--- src/rtl/mutex_arb_pkg.sv ---
// rtl/mutex_arb_pkg.sv - shared types and defaults for the mutex grant front end
package mutex_arb_pkg;

    typedef enum logic [2:0] {
        IDLE,
        WAIT,
        SETTLE,
        HOLD,
        RELEASE
    } state_t;

    localparam int CLI0 = 0;
    localparam int CLI1 = 1;

    localparam int SETTLE_CYC_DEF = 2;
    localparam int BREAK_CYC_DEF  = 4;
    localparam int HOLD_MAX_DEF   = 255;

    function automatic logic grant_valid(input logic [1:0] y);
        return y[1] ^ y[0];
    endfunction

    function automatic logic [1:0] onehot(input logic i);
        return (i == 1'(CLI1)) ? 2'b10 : 2'b01;
    endfunction

endpackage

--- src/rtl/grant_stability_filter.sv ---
// rtl/grant_stability_filter.sv - tracks a run of identical one-hot grant samples
module grant_stability_filter
    import mutex_arb_pkg::*;
#(
    parameter int SETTLE_CYC = SETTLE_CYC_DEF
) (
    input  logic       clk,
    input  logic       rst,
    input  logic [1:0] mx_y,
    input  logic       start,
    input  logic       advance,
    output logic       valid,
    output logic       idx,
    output logic       same,
    output logic       first_last,
    output logic       last
);

    localparam logic [4:0] SETTLE_T = 5'(SETTLE_CYC);

    logic [1:0] g;
    logic [3:0] scnt;
    logic [4:0] scnt_inc;

    assign valid      = grant_valid(mx_y);
    assign idx        = mx_y[1];
    assign same       = (mx_y == g);
    assign scnt_inc   = {1'b0, scnt} + 5'd1;
    assign first_last = (SETTLE_T <= 5'd1);
    assign last       = (scnt_inc >= SETTLE_T);

    // Any cycle that neither starts nor extends the run breaks it.
    always_ff @(posedge clk) begin
        if (rst) begin
            g    <= '0;
            scnt <= '0;
        end else if (start) begin
            g    <= mx_y;
            scnt <= 4'd1;
        end else if (advance) begin
            scnt <= scnt_inc[3:0];
        end else begin
            scnt <= '0;
        end
    end

endmodule

--- src/rtl/mutex_grant_ctrl.sv ---
// rtl/mutex_grant_ctrl.sv - four-phase req/ack front end for a two-client NAND mutex
module mutex_grant_ctrl
    import mutex_arb_pkg::*;
#(
    parameter int SETTLE_CYC = SETTLE_CYC_DEF,
    parameter int BREAK_CYC  = BREAK_CYC_DEF,
    parameter int HOLD_MAX   = HOLD_MAX_DEF,
    parameter int CNT_W      = 8
) (
    input  logic       clk,
    input  logic       rst,
    input  logic [1:0] req,
    output logic [1:0] ack,
    output logic [1:0] mx_x,
    input  logic [1:0] mx_y,
    output logic       busy,
    output logic       timeout,
    output logic       timeout_id
);

    localparam logic [3:0]       BREAK_T = 4'(BREAK_CYC);
    localparam logic [CNT_W-1:0] HOLD_T  = CNT_W'(HOLD_MAX);

    state_t           state;
    logic             w;
    logic             rr;
    logic             mask_id;
    logic             mask_rem;
    logic             fired;
    logic [3:0]       wcnt;
    logic [CNT_W-1:0] hcnt;
    logic [1:0]       fwd;

    logic g_valid, g_idx, g_same, g_first_last, g_last;
    logic f_start, f_adv;

    assign busy    = (state != IDLE);
    assign f_start = (state == WAIT) && g_valid && req[g_idx];
    assign f_adv   = (state == SETTLE) && req[w] && g_same;

    grant_stability_filter #(
        .SETTLE_CYC(SETTLE_CYC)
    ) u_filter (
        .clk       (clk),
        .rst       (rst),
        .mx_y      (mx_y),
        .start     (f_start),
        .advance   (f_adv),
        .valid     (g_valid),
        .idx       (g_idx),
        .same      (g_same),
        .first_last(g_first_last),
        .last      (g_last)
    );

    // The releasing owner stays off the mutex until its grant has dropped.
    always_comb begin
        fwd = req;
        if (mask_rem)
            fwd[mask_id] = 1'b0;
        if (state == RELEASE)
            fwd[w] = 1'b0;
    end

    always_ff @(posedge clk) begin
        if (rst) begin
            state      <= IDLE;
            ack        <= '0;
            mx_x       <= '0;
            timeout    <= 1'b0;
            timeout_id <= 1'b0;
            w          <= 1'b0;
            rr         <= 1'b0;
            mask_id    <= 1'b0;
            mask_rem   <= 1'b0;
            fired      <= 1'b0;
            wcnt       <= '0;
            hcnt       <= '0;
        end else begin
            mx_x     <= fwd;
            timeout  <= 1'b0;
            mask_rem <= 1'b0;
            case (state)
                IDLE: begin
                    if (|req)
                        state <= WAIT;
                end
                WAIT: begin
                    if (f_start) begin
                        w    <= g_idx;
                        wcnt <= '0;
                        if (g_first_last) begin
                            state <= HOLD;
                            ack   <= onehot(g_idx);
                        end else begin
                            state <= SETTLE;
                        end
                    end else if (req == 2'b00) begin
                        state <= IDLE;
                        wcnt  <= '0;
                    end else if (mx_x == 2'b11 && !g_valid) begin
                        // Persistent tie: drop the non-preferred client for two cycles.
                        if (wcnt + 4'd1 == BREAK_T) begin
                            wcnt       <= '0;
                            mask_id    <= ~rr;
                            mask_rem   <= 1'b1;
                            mx_x[~rr]  <= 1'b0;
                        end else begin
                            wcnt <= wcnt + 4'd1;
                        end
                    end else begin
                        wcnt <= '0;
                    end
                end
                SETTLE: begin
                    if (!req[w]) begin
                        state <= RELEASE;
                    end else if (!g_same) begin
                        state <= WAIT;
                    end else if (g_last) begin
                        state <= HOLD;
                        ack   <= onehot(w);
                    end
                end
                HOLD: begin
                    if (!req[w]) begin
                        state <= RELEASE;
                        ack   <= '0;
                    end else begin
                        if (hcnt != '1)
                            hcnt <= hcnt + 1'b1;
                        if (HOLD_MAX != 0 && !fired && (hcnt + 1'b1) == HOLD_T) begin
                            timeout    <= 1'b1;
                            timeout_id <= w;
                            fired      <= 1'b1;
                        end
                    end
                end
                RELEASE: begin
                    if (!mx_y[w]) begin
                        rr    <= ~w;
                        hcnt  <= '0;
                        fired <= 1'b0;
                        state <= (|req) ? WAIT : IDLE;
                    end
                end
                default: state <= IDLE;
            endcase
        end
    end

endmodule

--- config.mk ---
export PLATFORM = ihp-sg13g2
export DESIGN_NAME = mutex_grant_ctrl
export DESIGN_NICKNAME = d
export VERILOG_FILES = /design/src/rtl/mutex_arb_pkg.sv /design/src/rtl/grant_stability_filter.sv /design/src/rtl/mutex_grant_ctrl.sv
export SDC_FILE = /design/constraint.sdc
export NUM_CORES = 1
export LEC_CHECK = 0
export BUFFER_PORTS_ARGS = -buffer_cell sg13g2_buf_4
export CAP_MARGIN = 20
export CORE_MARGIN = 20
export CORE_UTILIZATION = 40
export CTS_BUF_LIST = sg13g2_buf_4 sg13g2_buf_8
export DETAILED_ROUTE_END_ITERATION = 10
export PLACE_DENSITY = 0.55
export SETUP_SLACK_MARGIN = 0.02
export SLEW_MARGIN = 0
export SYNTH_ARGS = -nofsm -noshare
export SYNTH_HDL_FRONTEND = slang
export SYNTH_HIERARCHICAL = 1
export SYNTH_SLANG_ARGS = --single-unit
--- constraint.sdc ---
create_clock -name clk -period 1.2 [get_ports clk]
set_input_delay 0.12 -clock clk [delete_from_list [all_inputs] [get_ports clk]]
set_output_delay 0.12 -clock clk [all_outputs]
set_load 0.02 [all_outputs]
# == Yosys cells after proc, flatten, opt, wreduce, memory -nomap -nowiden ==
# Index checks and enable logic that the tools add are counted.
# word_totals
regBits,32
output_inout_bits,7
elab_cells,142
# op_classes
n_addsub,3
order_cmp,8
n_eq_ne,20
muxes,51
n_bitwise,17
n_reduce_logical,28
# ops
op,count
$mux 2,12
$mux 3,8
$mux 8,3
$mux 1,17
$mux 4,4
$ne 2x2->1 const B,8
$pmux 8 s2,1
$pmux 3 s5,1
$reduce_and 5->1,3
$not 1->1,10
$logic_and 1x1->1,9
$add 8x1->8 const B,1
$eq 8x8->1 const B,1
$lt 1x2->1 const B,4
$ne 8x8->1 const B,1
$reduce_and 4->1,2
$and 2x2->2,3
$eq 3x2->1 const B,2
$not 2->2,3
$reduce_or 3->1,2
$add 4x1->5 const B,1
$ge 5x2->1 const B,1
$reduce_or 5->1,1
$add 4x1->4 const B,1
21 further kinds,28

# == Logic depth before layout (Yosys ltp) ==
# Gate-level depths: netlist (run 1).
# logic_depth
depth_word,15
depth_mapped,7

# == Modules after synthesis ==
# The synthesis (run 1) kept the hierarchy.
# by_module_without_submodules
module,instances,cells_per_inst,area_per_inst_um2,seq_area_each_um2
mutex_grant_ctrl,1,189,2903.0,1273.7
grant_stability_filter,1,33,566.1,293.9

# == Worst setup path before layout (run 1) ==
# Ideal clock, no wire load.
# synth_timing
path_type,reg2reg
from,reg w
to,reg ack[0]
arrival_time_ns,0.966
required_time_ns,1.074
setup_slack_ns,0.108
path_stages_with_launch,6
path_buffers,0
cell_sequence,dfrbpq_1 > mux2_2 > a21o_1 > a221oi_1 > nand3b_1 > a21oi_1
# synth_via
elab_chain_cells,5
word_cells_on_any_way,10
classes_between,2 x eq/ne; 7 x mux; 1 x reduce/logical
# synth_lines
element,line_no,source
from (decl),mutex_grant_ctrl.sv:25,logic w;
from (signal assigned),mutex_grant_ctrl.sv:90,w <= g_idx;
$mux 2,mutex_arb_pkg.sv:24,return (i == 1'(CLI1)) ? 2'b10 : 2'b01;
$mux 2,mutex_grant_ctrl.sv:120,end else if (g_last) begin
$mux 2,mutex_grant_ctrl.sv:118,end else if (!g_same) begin
$mux 2,mutex_grant_ctrl.sv:116,if (!req[w]) begin
$pmux 2 s2,mutex_grant_ctrl.sv:83,case (state)
to (signal assigned),mutex_grant_ctrl.sv:94,ack <= onehot(g_idx);
to (signal assigned),mutex_grant_ctrl.sv:122,ack <= onehot(w);
to (decl),mutex_grant_ctrl.sv:13,"output logic [1:0] ack,"
# Several ways; a longest one is shown, not always the timed one. The select of a mux whose other input is x is not followed.
# A chain may end at the register's enable or synchronous reset.

# == Worst setup path in the final report (run 1) ==
# Same ends and word-level chain as after synthesis.

==> results of run 1 <==
[worst max-delay path: stages, from the launching register on]
cell and delay, ps:
dfrbpq_2 210, mux2_2 220, a21o_1 130, a221oi_1 150, buf_2 130, nand3b_1 90
a21oi_1 80
[what timing repair did]
action                     in CTS  in global routing
setup endpoints to repair       3                 13
cloned                          0                  0
gates resized for setup         1                  4
pin swaps                       1                  4
setup buffers                   0                  3
[area by class of cell]
| cell class | count | area, µm² |
|---|---|---|
| timing repair buffer | 39 | 388 |
| fill | 476 | 3910 |
| sequential | 32 | 1570 |
| multi-input combinational | 168 | 1750 |
| inverter | 11 | 59.9 |
| clock buffer | 9 | 131 |
| tie | 33 | 240 |
[power groups by stage]
stage	combinational (W)	sequential, W	clock [W]
3_3_place_gp	0.000239	0.00151	0
6_report	0.000247	0.00150	0.000513
2_1_floorplan	0.000170	0.00151	0
3_5_place_dp	0.000238	0.00151	0
4_1_cts	0.000239	0.00150	0.000537
5_1_grt	0.000274	0.00150	0.000581
[registers in the layout, indices dropped and copies added (netlist names), 2 cells and up]
| signal | flops |
|---|---|
| hcnt | 8 |
| u_filter/scnt | 4 |
| wcnt | 4 |
| state | 3 |
| ack | 2 |
| mx_x | 2 |
| u_filter/g | 2 |
[metal layers]
layer	wire [µm]	share of wire (%)	track usage (%)	up-vias
Metal1	-	-	-	907
Metal2	2970	52	11.4	711
Metal3	2730	47	8.30	12
Metal4	52	0.90	0	0
Metal5	0	0	0	-
[logic make-up (layout without fill, tap and decap cells)]
kind of cell,count (synthesis),count (layout),synth area share (%)
simple gates,115,115,32.0
buf+inv,19,59,4.13
mux,6,6,3.24
other cells,3,33,0.628
xor+xnor,8,8,3.35
flops,32,32,45.2
compound gates,39,39,11.5
[worst max-delay path by stage]
stage                                     start              endpoint  slack, ps  cells past startpoint
after global placement    state[0]$_SDFFE_PP0P_  hcnt[2]$_SDFFE_PP0P_         20                      6
after floorplan                  w$_SDFFE_PP0P_   ack[0]$_SDFFE_PP0P_        110                      5
after global routing             w$_SDFFE_PP0P_   ack[0]$_SDFFE_PP0P_         10                      6
final                            w$_SDFFE_PP0P_   ack[0]$_SDFFE_PP0P_         60                      6
after CTS                        w$_SDFFE_PP0P_   ack[0]$_SDFFE_PP0P_         30                      5
after detailed placement                mx_y[1]  mask_id$_SDFFE_PP0P_         20                      7
[metrics by stage]
stage	worst slack [ps]	total power, W	hold slack (ps)
6_report	63.8	0.00226	48.5
2_1_floorplan	108	0.00168	173
3_3_place_gp	19.4	0.00175	278
3_5_place_dp	22.3	0.00175	278
5_1_grt	13.1	0.00235	32.3
4_1_cts	30.4	0.00227	38.0
[layout by cell type (no fill, tap or decap), types with 2 or more instances in the layout]
cell / synthesis / layout
nand2_1: 19 / 18
a21oi_1: 20 / 20
nor3_2: 2 / 3
and3_1: 2 / 2
nor2_1: 19 / 18
a21o_1: 5 / 5
and4_1: 2 / 2
nor4_1: 2 / 2
mux2_2: 2 / 2
nand4_1: 7 / 7
xnor2_1: 2 / 2
nor4_2: 3 / 3
nand2b_1: 16 / 16
nand3_1: 7 / 7
or2_1: 3 / 3
nor2b_1: 4 / 4
o21ai_1: 8 / 8
buf_1: 5 / 25
tiehi: 2 / 32
mux2_1: 4 / 4
xor2_1: 6 / 6
nand3b_1: 7 / 7
buf_4: 1 / 21
dfrbpq_2: 0 / 2
and2_1: 2 / 2
nor3_1: 15 / 14
dfrbpq_1: 32 / 30
a221oi_1: 3 / 3
inv_1: 11 / 11
a22oi_1: 2 / 2
==> impl_metrics.csv, run 1 <==
group,metric,value,unit
min_path,min_path_cells,2,
yosys,synth_top_area_cell,"dfrbpq_1",
floorplan,die_area,0.0177,mm²
critical_path,required,1300,ps
floorplan,die_width,133,µm
critical_path,crit_type,"reg2reg",
clock_network,hold_buffers,0,
clock_network,cts_tree,"done",
layout,final_net_count,300,
critical_path,cp-start-kind,"flop",
sta,fmax,880,MHz
detailed_routing,routed_wl,5750,µm
global_routing,antenna_found_initial,0,
global_routing,grt_max_degree,9,
sta,setup_tns,0,ps
placement,routabilityCongestion,0.471,
detailed_routing,num_vias,1630,
placement,placed_area,0.00397,mm²
power_and_ir_drop,power_frac_seq,66.3,%
yosys,yosysUniqueCellTypes,38,
power_and_ir_drop,power.density,545,mW/mm²
detailed_routing,dr.pass1.iters,4,
clock_network,clock-root-buffer,"buf_4",
clock_network,clk_latency,220,ps
floorplan,tap-cell-count,0,
yosys,ys_seq_area_share,45.2,%
global_routing,grt_pass1_wl,9440,µm
yosys,synthFlopType,"dfrbpq_1",
floorplan,die_h,133,µm
power_and_ir_drop,clkPwrFrac,22.7,%
power_and_ir_drop,switching_share,17.3,%
power_and_ir_drop,comb_power_share,10.9,%
clock_network,cts_buffers,9,
layout,final_area,0.00414,mm²
sta,final_max_slew_viol_count,0,
placement,hpwl,4490,µm
yosys,syn_area_per_cell,15.6,µm²
yosys,synth_common_cells,"dfrbpq_1, a21oi_1, nand2_1, nor2_1, nand2b_1",
min_path,hold_end,"w$_SDFFE_PP0P_",
layout,instances_no_fill,292,
sta,tightest_slew,252,ps
clock_network,clkTransAtPathRegs,40,ps
sta,relSlewSlack,89.9,%
placement,place_inst,280,
critical_path,rr_worst_depth,6,
layout,n_antenna_cell,0,
power_and_ir_drop,power.internal,0.00186,W
sta,finalCritPeriodShare,94.7,%
detailed_routing,viasPerCell,5.58,
yosys,synth_area_leaders,"dfrbpq_1, a21oi_1, nand2b_1",
sta,fin_crit,1140,ps
layout,area_growth,19.4,%
sta,skew,6.57,ps
placement,port_buffers,12,
sta,finalHoldViolCount,0,
global_routing,grt_pass1_vias,1654,
min_path,holdCritPathClass,"in2reg",
sta,rsz0062_at_grt,"true",
critical_path,ff2ff_setup_slack,60,ps
floorplan,io_pins,13,
global_routing,grt_use_total,4.83,%
critical_path,endpoint_kind,"flop",
min_path,min_from,"rst",
layout,drive_gt1_share,13.7,%
yosys,ys_seq_elements,32,
layout,post-route-util,51.4,%
clock_network,cts_buffer_depth,2,
sta,setup_viol,0,
detailed_routing,ant_nets,0,
detailed_routing,wl_per_cell,19.7,µm
clock_network,cts_max_level,3,
power_and_ir_drop,p_leak,259,nW
power_and_ir_drop,power_switching,0.000392,W
global_routing,grt_overflow_total,0,
floorplan,core,0.00805,mm²
yosys,synth_area,0.00347,mm²
yosys,ys_warn_count,4,
yosys,postSynthCellCount,222,
power_and_ir_drop,peakVddDrop,0.00346,V
floorplan,std_cell_rows,23,
detailed_routing,drc,0,
yosys,yosysMostFrequentCell,"dfrbpq_1",
yosys,synth_top_area_share,45.2,%
critical_path,crit_fanout,6,
clock_network,cts_sinks,32,
critical_path,r2r-end,"ack[0]$_SDFFE_PP0P_",
critical_path,r2r-start,"w$_SDFFE_PP0P_",
sta,drv_fanout,0,
status,run_status,"completed",
detailed_routing,drt_iter0_drc,62,
floorplan,initial_utilization,43.1,%
run,maxCapViolCount,0,
critical_path,cp.arrival,1230,ps
Note: power is estimated with default switching activity, not from simulation.
==> run 2, diff against run 1 <==
CELL_PAD_IN_SITES_DETAIL_PLACEMENT = 2   (was default)
CELL_PAD_IN_SITES_GLOBAL_PLACEMENT = 2   (was default)
PLACE_DENSITY = 0.79   (was 0.55)
SKIP_CTS_REPAIR_TIMING = 1   (was default)
==> run 2 against run 1 <==
Against the previous run:
- clock-buffer cell count unchanged
- combinational power increased by 19%
- hold slack gained 15 ps
- critical endpoint is now hcnt[2]$_SDFFE_PP0P_
==> impl_metrics.csv, run 2 (synthesized netlist as in run 1, its figures left out) <==
group,metric,value,unit
sta,fmax,866,MHz
floorplan,die_h,133,µm
critical_path,cp.arrival,1270,ps
power_and_ir_drop,p_leak,246,nW
detailed_routing,dr.pass1.iters,4,
sta,skew,5.72,ps
layout,layout_common_cells,"tiehi, dfrbpq_1, buf_1",
floorplan,std_cell_rows,23,
floorplan,initial_utilization,43.1,%
detailed_routing,wl_per_cell,23.7,µm
sta,finalCritPeriodShare,96.2,%
global_routing,grt_use_total,5.83,%
sta,finalHoldViolCount,0,
placement,place_inst,286,
run,maxCapViolCount,0,
layout,final_common_cell,"tiehi",
global_routing,grt_pass1_vias,1906,
critical_path,endpoint_kind,"flop",
critical_path,crit_type,"reg2reg",
sta,fin_crit,1150,ps
sta,relSlewSlack,90.6,%
layout,n_antenna_cell,0,
min_path,holdCritPathClass,"in2reg",
layout,largest_register_ffs,8,
layout,reg_top3,"hcnt: 8 flops, u_filter/scnt: 4 flops, wcnt: 4 flops",
detailed_routing,routed_wl,7180,µm
clock_network,clkTransAtPathRegs,40,ps
global_routing,antenna_found_initial,0,
floorplan,core,0.00805,mm²
critical_path,cp-start-kind,"flop",
layout,post-route-util,53.1,%
detailed_routing,ant_nets,0,
clock_network,cts_max_level,3,
layout,drive_gt1_share,18.5,%
placement,routabilityCongestion,0.478,
detailed_routing,viasPerCell,5.72,
clock_network,cts_buffer_depth,2,
floorplan,tap-cell-count,0,
sta,final_max_slew_viol_count,0,
clock_network,clk_latency,230,ps
layout,final_net_count,311,
clock_network,cts_buffers,9,
floorplan,io_pins,13,
clock_network,cts_tree,"done",
floorplan,die_area,0.0177,mm²
detailed_routing,num_vias,1732,
detailed_routing,drc,0,
detailed_routing,dr_wl_metal4,90,µm
placement,port_buffers,12,
layout,regMostFlops,"hcnt",
placement,hpwl,5570,µm
detailed_routing,wl_metal3,3100,µm
clock_network,clock-root-buffer,"buf_4",
layout,area_growth,23.2,%
clock_network,cts_sinks,32,
sta,rsz0062_at_grt,"true",
layout,instances_no_fill,303,
sta,tightest_slew,236,ps
detailed_routing,drt_iter0_drc,51,
floorplan,die_width,133,µm
power_and_ir_drop,power.density,540,mW/mm²
detailed_routing,wl_metal2,3990,µm
layout,fillers,528,
global_routing,grt_overflow_total,0,
global_routing,grt_pass1_wl,11400,µm
status,run_status,"completed",
sta,drv_fanout,0,
power_and_ir_drop,peakVddDrop,0.00415,V
sta,setup_viol,0,
critical_path,required,1320,ps
global_routing,grt_max_degree,9,
critical_path,crit_fanout,6,
run 2: where the power goes:
| part | internal [W] | total, W | switching (W) |
|---|---|---|---|
| Combinational | 0.000131 | 0.000293 | 0.000162 |
| Sequential | 0.00148 | 0.00149 | 0.0000132 |
| Clock | 0.000273 | 0.000525 | 0.000252 |
| Total | 0.00188 | 0.00231 | 0.000427 |
run 2: layout make-up:
type	instances	area, µm²	area share, %
Timing Repair Buffer	50	479	11.2
Sequential cell	32	1570	36.8
Clock buffer	9	131	3.06
Inverter	11	59.9	1.40
Multi-Input combinational cell	168	1790	42.0
Tie cell	33	240	5.60
run 2: critical path: stages, from the launching register on:
cell	delay, ps
dfrbpq_2	200
nand3b_1	140
buf_1	110
nand2b_2	170
a21oi_2	170
mux2_1	200
and2_1	70
run 2: worst paths after layout:
path	startpoint	endpoint	slack, ps	cells after the start
max	state[2]$_SDFFE_PP0P_	hcnt[2]$_SDFFE_PP0P_	50	6
min	rst	mask_rem$_SDFF_PP0_	60	2
max reg2reg	state[2]$_SDFFE_PP0P_	hcnt[2]$_SDFFE_PP0P_	50	6
min reg2reg	ack[0]$_SDFFE_PP0P_	ack[0]$_SDFFE_PP0P_	310	2
run 2: per-stage QoR:
step,setup WS (ps),power (W),TNS [ps],hold slack [ps],instance area [µm²]
after CTS,-32.1,0.00231,-36.2,57.3,4150
after detailed placement,0.782,0.00178,0,298,4020
final,45.2,0.00231,0,63.2,4270
after global placement,1.24,0.00177,0,291,4020
after global routing,-17.7,0.00241,-75.9,45.5,4270
after floorplan,108,0.00168,0,173,3690
run 2: routing by layer:
layer   GRT usage, %  part of all wire (%)  vias to the layer above
Metal1             -                     -                      930
Metal2          14.7                    56                      788
Metal3          9.32                    43                       14
Metal4             0                   1.3                        0
Metal5             0                     0                        -
==> run 3, diff against run 2 <==
SYNTH_HIERARCHICAL = default   (was 1)
==> run 3 against run 2 <==
Against the previous run:
- combinational power shrank 18%
- sequential cell count shrank 1
- largest power group unchanged
- critical path depth is the same
- global-route usage is essentially flat
- highest routed layer unchanged
- wire length shrank 6.2%
- fmax shrank 1.6%
- clock power is essentially flat
- sequential power shrank 3%
==> impl_metrics.csv, run 3 <==
group,metric,value,unit
layout,area_growth,20.5,%
placement,port_buffers,12,
detailed_routing,drt_iter0_drc,67,
sta,finalHoldViolCount,0,
min_path,min_path_cells,2,
layout,fillers,492,
min_path,min_from,"rst",
critical_path,cp.buffers_inverters,1,
detailed_routing,wl_per_cell,25.0,µm
detailed_routing,viasPerCell,5.98,
layout,multi_input_area,0.00155,mm²
critical_path,rr_worst_depth,6,
yosys,syn_area_per_cell,16.1,µm²
yosys,synthFlopType,"dfrbpq_1",
critical_path,ff2ff_setup_slack,30,ps
global_routing,antenna_found_initial,0,
floorplan,initial_utilization,43.3,%
layout,layout_common_cells,"tiehi, dfrbpq_1, buf_1",
detailed_routing,routed_wl,6730,µm
sta,setup_viol,0,
floorplan,io_pins,13,
layout,regMostFlops,"hcnt",
layout,final_net_count,276,
yosys,ys_seq_area_share,47.5,%
yosys,postSynthCellCount,199,
layout,final_common_cell,"tiehi",
global_routing,grt_use_total,5.88,%
power_and_ir_drop,power.density,576,mW/mm²
clock_network,cts_max_level,3,
critical_path,max_stage_delay,200,ps
critical_path,r2r-start,"w$_SDFFE_PP0P_",
floorplan,core,0.00738,mm²
detailed_routing,num_vias,1609,
sta,fin_crit,1170,ps
sta,fmax,852,MHz
sta,drv_fanout,0,
clock_network,cts_tree,"done",
detailed_routing,wl_metal3,2910,µm
sta,rsz0062_at_grt,"true",
floorplan,tap-cell-count,0,
sta,relSlewSlack,89.2,%
clock_network,cts_sinks,31,
power_and_ir_drop,peakVddDrop,0.00335,V
critical_path,cp.arrival,1260,ps
detailed_routing,dr_wl_metal4,96,µm
layout,n_antenna_cell,0,
layout,seq_area,0.00152,mm²
clock_network,cts_buffers,9,
detailed_routing,ant_nets,0,
global_routing,grt_pass1_wl,10700,µm
global_routing,grt_max_degree,9,
placement,routabilityCongestion,0.483,
detailed_routing,dr.pass1.iters,4,
placement,hpwl,5140,µm
clock_network,clk_latency,230,ps
min_path,hold_end,"hcnt[1]$_SDFFE_PP0P_",
yosys,ys_seq_elements,31,
floorplan,std_cell_rows,22,
yosys,synth_top_area_cell,"dfrbpq_1",
detailed_routing,drc,0,
critical_path,r2r-end,"hcnt[2]$_SDFFE_PP0P_",
yosys,yosysMostFrequentCell,"dfrbpq_1",
min_path,holdCritPathClass,"in2reg",
critical_path,crit_path_cell_trace,"mux2_2 -> nand3_1 -> buf_1 -> a21oi_2 -> mux2_1 -> nor4_1",
yosys,synth_common_cells,"dfrbpq_1, nor2_1, a21oi_1, nand2_1, o21ai_1",
layout,drive_gt1_share,13.0,%
yosys,synth_area,0.00320,mm²
placement,place_inst,254,
layout,instances_no_fill,269,
run,maxCapViolCount,0,
critical_path,critPathTopFamily,"multiplexers",
global_routing,grt_overflow_total,0,
critical_path,required,1280,ps
critical_path,cp-start-kind,"flop",
status,run_status,"completed",
yosys,synth_top_area_share,47.5,%
sta,finalCritPeriodShare,97.8,%
critical_path,crit_type,"reg2reg",
sta,final_max_slew_viol_count,0,
clock_network,clkTransAtPathRegs,40,ps
critical_path,endpoint_kind,"flop",
floorplan,die_width,129,µm
clock_network,clock-root-buffer,"buf_4",
sta,skew,4.72,ps
layout,reg_top3,"hcnt: 8 flops, u_filter.scnt: 4 flops, wcnt: 4 flops",
critical_path,crit_fanout,5,
floorplan,die_h,129,µm
critical_path,slowest_stage,"dfrbpq_2",
yosys,ys_warn_count,1,
sta,tightest_slew,271,ps
global_routing,grt_pass1_vias,1717,
clock_network,cts_buffer_depth,2,
yosys,yosysUniqueCellTypes,32,
layout,largest_register_ffs,8,
power_and_ir_drop,p_leak,228,nW
sta,worst_hold_slack,61.8,ps
yosys,synth_area_leaders,"dfrbpq_1, a21oi_1, nor2_1",
floorplan,die_area,0.0167,mm²
detailed_routing,wl_metal2,3720,µm
run 3: layout make-up:
cell class | instances | share of cell area (%)
Clock buffer | 9 | 3.39
Clock inverter | 1 | 0.141
Inverter | 12 | 1.70
Multi-Input combinational cell | 149 | 40.3
Sequential cell | 31 | 39.5
Tie cell | 31 | 5.84
Timing Repair Buffer | 36 | 9.14
run 3: cells by family after synthesis:
kind of cell | share of synthesized area [%]
AO/OA/AOI/OAI | 12.8
other | 0.227
flip-flops | 47.5
AND/OR/NAND/NOR | 27.7
buffers and inverters | 4.31
XOR/XNOR | 2.27
multiplexers | 5.22
run 3: how the worst max path moves through the flow:
stage / from / to / slack, ps / cells past startpoint
after floorplan: w$_SDFFE_PP0P_ / hcnt[2]$_SDFFE_PP0P_ / 20 / 6
after global placement: w$_SDFFE_PP0P_ / hcnt[2]$_SDFFE_PP0P_ / 60 / 5
after detailed placement: w$_SDFFE_PP0P_ / hcnt[2]$_SDFFE_PP0P_ / 20 / 5
after CTS: w$_SDFFE_PP0P_ / hcnt[2]$_SDFFE_PP0P_ / 2 / 5
after global routing: w$_SDFFE_PP0P_ / hcnt[2]$_SDFFE_PP0P_ / -30 / 6
final: w$_SDFFE_PP0P_ / hcnt[2]$_SDFFE_PP0P_ / 30 / 6
run 3: metal layers:
layer	vias to the layer above	track usage, %	part of all wire [%]
Metal2	758	15.5	55
Metal3	14	8.83	43
Metal4	0	0	1.4
Metal1	837	-	-
Metal5	-	0	0
run 3: metrics by stage:
step	worst slack (ps)	TNS [ps]	area [µm²]	power (W)	utilization (%)
after floorplan	24.5	0	3420	0.00161	-
after CTS	2.29	0	3790	0.00223	51.3
final	26.5	0	3850	0.00222	52.2
after detailed placement	22.5	0	3650	0.00169	49.5
after global routing	-26.1	-65.8	3850	0.00231	52.2
after global placement	60.4	0	3650	0.00169	49.5
run 3: power by group:
group	switching (W)	internal [W]
logic	0.000140	0.0000996
clock network	0.000251	0.000276
registers	0.0000218	0.00143
